**src/rtl/lht_mp_pkg.sv**
```systemverilog
// Shared defaults, types and index helpers for the multi-update-port local history table.
package lht_mp_pkg;

    localparam int unsigned LHT_SETS_DFLT              = 32;
    localparam int unsigned LHT_ENTRIES_PER_BLOCK_DFLT = 8;
    localparam int unsigned LH_LENGTH_DFLT             = 8;
    localparam int unsigned ASID_WIDTH_DFLT            = 9;
    localparam int unsigned N_UPDATE_DFLT              = 2;
    localparam int unsigned UQ_DEPTH_DFLT              = 4;

    localparam int unsigned LHT_ROW_W = $clog2(LHT_SETS_DFLT);
    localparam int unsigned LHT_ENT_W = $clog2(LHT_ENTRIES_PER_BLOCK_DFLT);

    typedef logic [LHT_ROW_W-1:0]      lht_row_t;
    typedef logic [LHT_ENT_W-1:0]      lht_ent_t;
    typedef logic [LH_LENGTH_DFLT-1:0] lh_t;

    typedef enum logic {
        LHT_INIT = 1'b0,
        LHT_RUN  = 1'b1
    } lht_state_t;

    // One pending history write, already reduced to its table coordinates.
    typedef struct packed {
        lht_row_t row;
        lht_ent_t entry;
        lh_t      lh;
    } uq_entry_t;

    // Row is the block-address bits above the slot offset, hashed with the low ASID bits.
    function automatic lht_row_t lht_row(input logic [31:0] pc,
                                         input logic [ASID_WIDTH_DFLT-1:0] asid);
        return pc[LHT_ENT_W+LHT_ROW_W:LHT_ENT_W+1] ^ asid[LHT_ROW_W-1:0];
    endfunction

    // Entry is the 2-byte instruction slot within the fetch block.
    function automatic lht_ent_t lht_entry(input logic [31:0] pc);
        return pc[LHT_ENT_W:1];
    endfunction

endpackage

```
**src/rtl/lht_mp_ram.sv**
```systemverilog
// Table storage: one read port with registered output, one per-entry-enabled write port,
// and write-first forwarding from the write port into the read result.
module lht_mp_ram #(
    parameter int unsigned SETS    = 32,
    parameter int unsigned ENTRIES = 8,
    parameter int unsigned LH_W    = 8
) (
    input  logic                               CLK,
    input  logic                               nRST,
    input  logic                               rd_en,
    input  logic [$clog2(SETS)-1:0]            rd_row,
    output logic [ENTRIES-1:0][LH_W-1:0]       rd_data,
    input  logic                               wr_en,
    input  logic [$clog2(SETS)-1:0]            wr_row,
    input  logic [ENTRIES-1:0]                 wr_be,
    input  logic [ENTRIES-1:0][LH_W-1:0]       wr_data
);

    logic [ENTRIES-1:0][LH_W-1:0] mem [SETS];
    logic [ENTRIES-1:0][LH_W-1:0] fwd;

    // Same-cycle write to the read row wins, entry by entry.
    always_comb begin
        fwd = mem[rd_row];
        for (int e = 0; e < int'(ENTRIES); e++) begin
            if (wr_en && wr_be[e] && (wr_row == rd_row)) begin
                fwd[e] = wr_data[e];
            end
        end
    end

    always_ff @(posedge CLK) begin
        if (wr_en) begin
            for (int e = 0; e < int'(ENTRIES); e++) begin
                if (wr_be[e]) begin
                    mem[wr_row][e] <= wr_data[e];
                end
            end
        end
    end

    always_ff @(posedge CLK) begin
        if (nRST) begin
            rd_data <= '0;
        end else if (rd_en) begin
            rd_data <= fwd;
        end
    end

endmodule

```
**src/rtl/lht_mp.sv**
```systemverilog
// Local history table with N_UPDATE queued update ports, one drain per cycle and a
// post-reset clearing sweep. Queue entries use the package geometry types.
module lht_mp
    import lht_mp_pkg::*;
#(
    parameter int unsigned LHT_SETS              = LHT_SETS_DFLT,
    parameter int unsigned LHT_ENTRIES_PER_BLOCK = LHT_ENTRIES_PER_BLOCK_DFLT,
    parameter int unsigned LH_LENGTH             = LH_LENGTH_DFLT,
    parameter int unsigned ASID_WIDTH            = ASID_WIDTH_DFLT,
    parameter int unsigned N_UPDATE              = N_UPDATE_DFLT,
    parameter int unsigned UQ_DEPTH              = UQ_DEPTH_DFLT
) (
    input  logic                                              CLK,
    input  logic                                              nRST,
    input  logic                                              valid_REQ,
    input  logic [31:0]                                       full_PC_REQ,
    input  logic [ASID_WIDTH-1:0]                             ASID_REQ,
    output logic [LHT_ENTRIES_PER_BLOCK-1:0][LH_LENGTH-1:0]   LH_by_instr_RESP,
    input  logic [N_UPDATE-1:0]                               update_valid,
    output logic [N_UPDATE-1:0]                               update_ready,
    input  logic [N_UPDATE-1:0][31:0]                         update_start_full_PC,
    input  logic [N_UPDATE-1:0][ASID_WIDTH-1:0]               update_ASID,
    input  logic [N_UPDATE-1:0][LH_LENGTH-1:0]                update_LH,
    output logic                                              init_done,
    output logic [$clog2(UQ_DEPTH+1)-1:0]                     uq_count
);

    localparam int unsigned ROW_W = $clog2(LHT_SETS);
    localparam int unsigned PTR_W = $clog2(UQ_DEPTH);
    localparam int unsigned CNT_W = $clog2(UQ_DEPTH + 1);

    lht_state_t       state_q, state_d;
    logic [ROW_W-1:0] init_row_q;

    uq_entry_t        uq_mem [UQ_DEPTH];
    logic [PTR_W-1:0] head_q, tail_q;
    uq_entry_t        head_e;
    uq_entry_t        upd_e  [N_UPDATE];
    logic [PTR_W-1:0] slot   [N_UPDATE];
    logic [N_UPDATE-1:0] acc;
    logic [N_UPDATE-1:0] ready_d;
    int unsigned      n_acc;
    logic             drain;
    logic [CNT_W-1:0] cnt_d;

    logic                                            ram_re;
    logic [ROW_W-1:0]                                ram_rrow;
    logic                                            ram_we;
    logic [ROW_W-1:0]                                ram_wrow;
    logic [LHT_ENTRIES_PER_BLOCK-1:0]                ram_be;
    logic [LHT_ENTRIES_PER_BLOCK-1:0][LH_LENGTH-1:0] ram_wdata;

    // Queue pointers wrap modulo UQ_DEPTH, which need not be a power of two.
    function automatic logic [PTR_W-1:0] ptr_add(input logic [PTR_W-1:0] p, input int unsigned n);
        int unsigned s;
        s = int'(p) + n;
        if (s >= UQ_DEPTH) s = s - UQ_DEPTH;
        return PTR_W'(s);
    endfunction

    always_ff @(posedge CLK) begin
        if (nRST) state_q <= LHT_INIT;
        else      state_q <= state_d;
    end

    always_comb begin
        state_d = state_q;
        case (state_q)
            LHT_INIT: if (init_row_q == ROW_W'(LHT_SETS - 1)) state_d = LHT_RUN;
            LHT_RUN:  state_d = LHT_RUN;
            default:  state_d = LHT_INIT;
        endcase
    end

    // Table port control: clearing sweep in INIT, queue-head drain and reads in RUN.
    always_comb begin
        ram_we    = 1'b0;
        ram_wrow  = '0;
        ram_be    = '0;
        ram_wdata = '0;
        ram_re    = 1'b0;
        drain     = 1'b0;
        case (state_q)
            LHT_INIT: begin
                ram_we   = 1'b1;
                ram_wrow = init_row_q;
                ram_be   = '1;
            end
            LHT_RUN: begin
                drain     = (uq_count != '0);
                ram_we    = drain;
                ram_wrow  = head_e.row;
                ram_be    = LHT_ENTRIES_PER_BLOCK'(1) << head_e.entry;
                ram_wdata = {LHT_ENTRIES_PER_BLOCK{head_e.lh}};
                ram_re    = valid_REQ;
            end
            default: ;
        endcase
    end

    assign head_e   = uq_mem[head_q];
    assign ram_rrow = lht_row(full_PC_REQ, ASID_REQ);

    // Accepted ports are packed into consecutive slots in ascending port order.
    always_comb begin
        acc   = update_valid & update_ready;
        n_acc = 0;
        for (int k = 0; k < int'(N_UPDATE); k++) begin
            upd_e[k].row   = lht_row(update_start_full_PC[k], update_ASID[k]);
            upd_e[k].entry = lht_entry(update_start_full_PC[k]);
            upd_e[k].lh    = update_LH[k];
            slot[k]        = ptr_add(tail_q, n_acc);
            if (acc[k]) n_acc = n_acc + 1;
        end
        cnt_d = CNT_W'(int'(uq_count) + int'(n_acc) - (drain ? 1 : 0));
        for (int k = 0; k < int'(N_UPDATE); k++) begin
            ready_d[k] = (state_d == LHT_RUN) && ((int'(UQ_DEPTH) - int'(cnt_d)) > k);
        end
    end

    always_ff @(posedge CLK) begin
        for (int k = 0; k < int'(N_UPDATE); k++) begin
            if (acc[k]) uq_mem[slot[k]] <= upd_e[k];
        end
    end

    always_ff @(posedge CLK) begin
        if (nRST) begin
            init_row_q   <= '0;
            head_q       <= '0;
            tail_q       <= '0;
            uq_count     <= '0;
            update_ready <= '0;
            init_done    <= 1'b0;
        end else begin
            if (state_q == LHT_INIT) init_row_q <= init_row_q + ROW_W'(1);
            if (drain) head_q <= ptr_add(head_q, 1);
            tail_q       <= ptr_add(tail_q, n_acc);
            uq_count     <= cnt_d;
            update_ready <= ready_d;
            init_done    <= (state_d == LHT_RUN);
        end
    end

    lht_mp_ram #(
        .SETS    (LHT_SETS),
        .ENTRIES (LHT_ENTRIES_PER_BLOCK),
        .LH_W    (LH_LENGTH)
    ) u_ram (
        .CLK     (CLK),
        .nRST    (nRST),
        .rd_en   (ram_re),
        .rd_row  (ram_rrow),
        .rd_data (LH_by_instr_RESP),
        .wr_en   (ram_we),
        .wr_row  (ram_wrow),
        .wr_be   (ram_be),
        .wr_data (ram_wdata)
    );

endmodule

```
**config.mk**
```make
export PLATFORM = ihp-sg13g2
export DESIGN_NAME = lht_mp
export DESIGN_NICKNAME = d
export VERILOG_FILES = /design/src/rtl/lht_mp_pkg.sv /design/src/rtl/lht_mp_ram.sv /design/src/rtl/lht_mp.sv
export SDC_FILE = /design/constraint.sdc
export NUM_CORES = 2
export LEC_CHECK = 0
export ABC_AREA = 1
export BUFFER_PORTS_ARGS = -buffer_cell sg13g2_buf_2
export CORE_MARGIN = 25
export CORE_UTILIZATION = 30
export CTS_BUF_LIST = sg13g2_buf_8
export DETAILED_ROUTE_END_ITERATION = 16
export PLACE_DENSITY = 0.48
export SLEW_MARGIN = 15
export SYNTH_ARGS = -nofsm -noshare
export SYNTH_HDL_FRONTEND = slang
export SYNTH_SLANG_ARGS = --single-unit
```
**constraint.sdc**
```tcl
create_clock -name CLK -period 2.19 [get_ports CLK]
set_input_delay 0.1095 -clock CLK [delete_from_list [all_inputs] [get_ports CLK]]
set_output_delay 0.1095 -clock CLK [all_outputs]
set_load 0.02 [all_outputs]
```
==> run summary <==
via count - 96400
Starting Density - 0.302
# fillers - 48800
H-tree depth - 6
Die Y - 912 µm
Nets - 17100
failing checks - max-fanout violations
Synth top area share - 0.482
DP Area - 235000 µm²
crit path launch type - primary input
LEAKAGE - 31800 nW
pin count of the biggest net entering global routing - 17
layout cell share with drive strength beyond 1 - 0.127
area leader, netlist - dfrbpq_1
Clk network pwr share - 0.286
root buf cell - buf_8
Worst setup EP type - register
clk_skew - 0.0247 ns
Fin Hold WS - 0.142 ns
initial antenna violation count - 11
I/O Pins - 214
sequential power share - 0.631
worst rel slew slack - 0.776
CTS Sinks - 2193
combinational power share - 0.082
Critical Path AT - 2.58 ns
die width - 912 µm
Sw Pwr - 15.8 mW
FMAX - 480 MHz
setup violators final - 0
non-filler cells in the finished layout - 17000
Final Max Tran Viols - 0
mapped cell area - 223000 µm²
Area Overhead vs Synth - 10.6%
grt total ovfl - 0
global-route wire length before repair - 786 mm
All-Layer GR Usage - 0.0828
Most used DFF post-synth - dfrbpq_1
sequential area share after synthesis - 0.482
CTS Buffer Depth - 4
P_int - 69.6 mW
routed vias/inst - 5.66
Tcrit/Tclk final - 0.951
Routed WL - 555 mm
Max-Cap Viols - 0
Hold Crit Class - primary input to register
status - complete, but fails checks
cell area power density - 347 nW/µm²
IO Port Bufs - 126
Clock Latency Late Sink - 0.62 ns
Antenna Violating Nets Remaining - 0
RSZ-0062 raised after global routing - true
Die ar. - 832000 µm²
DP Wirelength - 432 mm
largest fanout on the critical path - 6
tap cells - 0
Placed Instances - 16500
number of synthesized register bits - 2193
Switching Share - 0.185
Cells after Synth - 13300
routability cong. - 0.489
Fin. Hold Viols - 0
Avg WL per Cell - 32.6 µm
max-fanout violation count - 4
CTS tree - built
number of library cell types mapped by synthesis - 33
worst vdd ir - 16.0 mV
Row Count - 227
post-route design area - 247000 µm²
warnings from Yosys - 1
CTS buffer count - 345
critical path class - primary input to register
First DRT Iteration DRCs - 4589
Ant. Diodes - 0
Worst EP required - 2.68 ns
worst-margin pin slew - 0.562 ns
synth top area cells - dfrbpq_1, o21ai_1, nand2_1, nand3_1, nand2b_1
R2R depth - 15
fin crit period - 2.08 ns
Final Power - 85.5 mW
drt first pass iters - 5
Core ar. - 739000 µm²
Avg Inst Size Synth - 16.8 µm²
Remaining DRCs - 0
vias in the first global route - 98500
Hold Path Cell Cnt - 9
Reg area - 107000 µm²
clock transition at the registers of the reported paths - 0.04 ns
footprint of the multi-input gates - 83500 µm²
[stage by stage]
| step | worst slack (ns) | util | setup TNS [ns] |
|---|---|---|---|
| 2_1_floorplan | 0.698 | - | 0 |
| 3_3_place_gp | -0.249 | 0.318 | -7.40 |
| 3_5_place_dp | -0.288 | 0.318 | -9.13 |
| 4_1_cts | 0.0124 | 0.333 | 0 |
| 5_1_grt | -0.0701 | 0.334 | -0.0703 |
| 6_report | 0.108 | 0.334 | 0 |
[cell families after synthesis]
group,after synthesis,synth area share
DFF,2193,0.482
xor gates and xnor gates,21,0.00137
and+or+nand+nor,7123,0.282
buffers and inverters,1703,0.144
other,1,0.0000326
AOI/OAI and AO/OA,2224,0.0911
[timing repair]
item,4_1_cts,5_1_grt
pin swaps,0,12
endpoints found under the hold margin,79,1
hold buffers,118,1
resized for setup,5,44
endpoints found under the setup margin,88,572
setup buffers,0,31
[cell type report]
class,instances,share of cell area
repair buffers,2642,0.118
tie cells,2193,0.0645
inverters,236,0.00577
flip-flops and latches,2193,0.436
clock inverters,10,0.000235
multi-input cells,9368,0.338
clock buffers,390,0.0373
[worst paths after layout]
check	startpoint	to	slack, ns
setup / recovery	update_valid[1]	uq_mem[1][12]	0.11
hold / removal	ASID_REQ[4]	u_ram.rd_data[25]	0.14
setup reg to reg	register	u_ram.rd_data[14]	0.14
hold reg to reg	u_ram.mem[31][31]	u_ram.mem[31][31]	0.28
[cells in the mapped netlist, types with 8 or more instances]
| cell type | n |
|---|---|
| a21oi_1 | 47 |
| a21oi_2 | 12 |
| a22oi_1 | 28 |
| and2_1 | 25 |
| and2_2 | 8 |
| buf_1 | 246 |
| buf_16 | 269 |
| buf_2 | 322 |
| buf_4 | 127 |
| buf_8 | 503 |
| dfrbpq_1 | 2193 |
| inv_1 | 212 |
| inv_2 | 8 |
| inv_4 | 11 |
| nand2_1 | 2535 |
| nand2_2 | 286 |
| nand2b_1 | 1419 |
| nand3_1 | 2016 |
| nand3b_1 | 532 |
| nand4_1 | 65 |
| nor2_1 | 82 |
| nor2_2 | 90 |
| nor2b_2 | 42 |
| nor3_1 | 9 |
| o21ai_1 | 2131 |
| xor2_1 | 15 |
[registers in the layout, indices dropped and copies added, names as in the netlist, named ones only]
register	count
init_done	1
tail_q	2
head_q	2
uq_mem	64
uq_count	3
update_ready	2
u_ram.rd_data	64
init_row_q	5
u_ram.mem	2048
[power groups by stage]
stage	sequential (mW)	combinational (mW)	clock (mW)
3_3_place_gp	54.6	6.91	0
5_1_grt	53.9	7.81	26.3
4_1_cts	54.0	7.01	24.7
3_5_place_dp	54.6	6.89	0
6_report	54.0	7.03	24.5
2_1_floorplan	54.6	4.66	0
[worst max-delay path, stage by stage]
cell	delay, ns
dlygate4sd3_1	0.35
buf_2	0.07
dlygate4sd3_1	0.36
nand2_1	0.15
inv_1	0.11
nand2_1	0.09
nor2_2	0.13
inv_1	0.11
nor2_2	0.17
nand2_1	0.07
dlygate4sd3_1	0.39
a22oi_1	0.09
dlygate4sd3_1	0.38
[metal layers]
metal | part of all wire | GRT usage | wire [µm] | vias to the layer above
Metal5 | 0.00064 | 0.000164 | 354 | -
Metal4 | 0.021 | 0.00185 | 11400 | 10
Metal3 | 0.49 | 0.149 | 271000 | 1265
Metal2 | 0.49 | 0.182 | 273000 | 44100
Metal1 | - | - | - | 51000
[placed cells by master, fill, tap and decap left out, types with 6 or more instances in the layout]
cell type	count
inv_4	11
inv_2	10
nor2_1	78
dfrbpq_1	2191
a21o_1	6
a22oi_1	28
a21oi_2	13
buf_4	321
o21ai_1	2131
nor2b_2	42
dlygate4sd3_1	119
buf_16	29
xor2_1	15
buf_8	648
buf_1	1232
xnor2_1	6
and2_2	10
nor3_1	8
inv_1	220
nand2_1	2532
and2_1	23
nand2b_1	1419
nand4_1	65
tiehi	2193
a21oi_1	46
buf_2	683
nand2_2	289
nand3_1	2016
nand3b_1	532
nor2_2	94
nand2b_2	7
No activity file was read; power rests on OpenSTA's default activity.
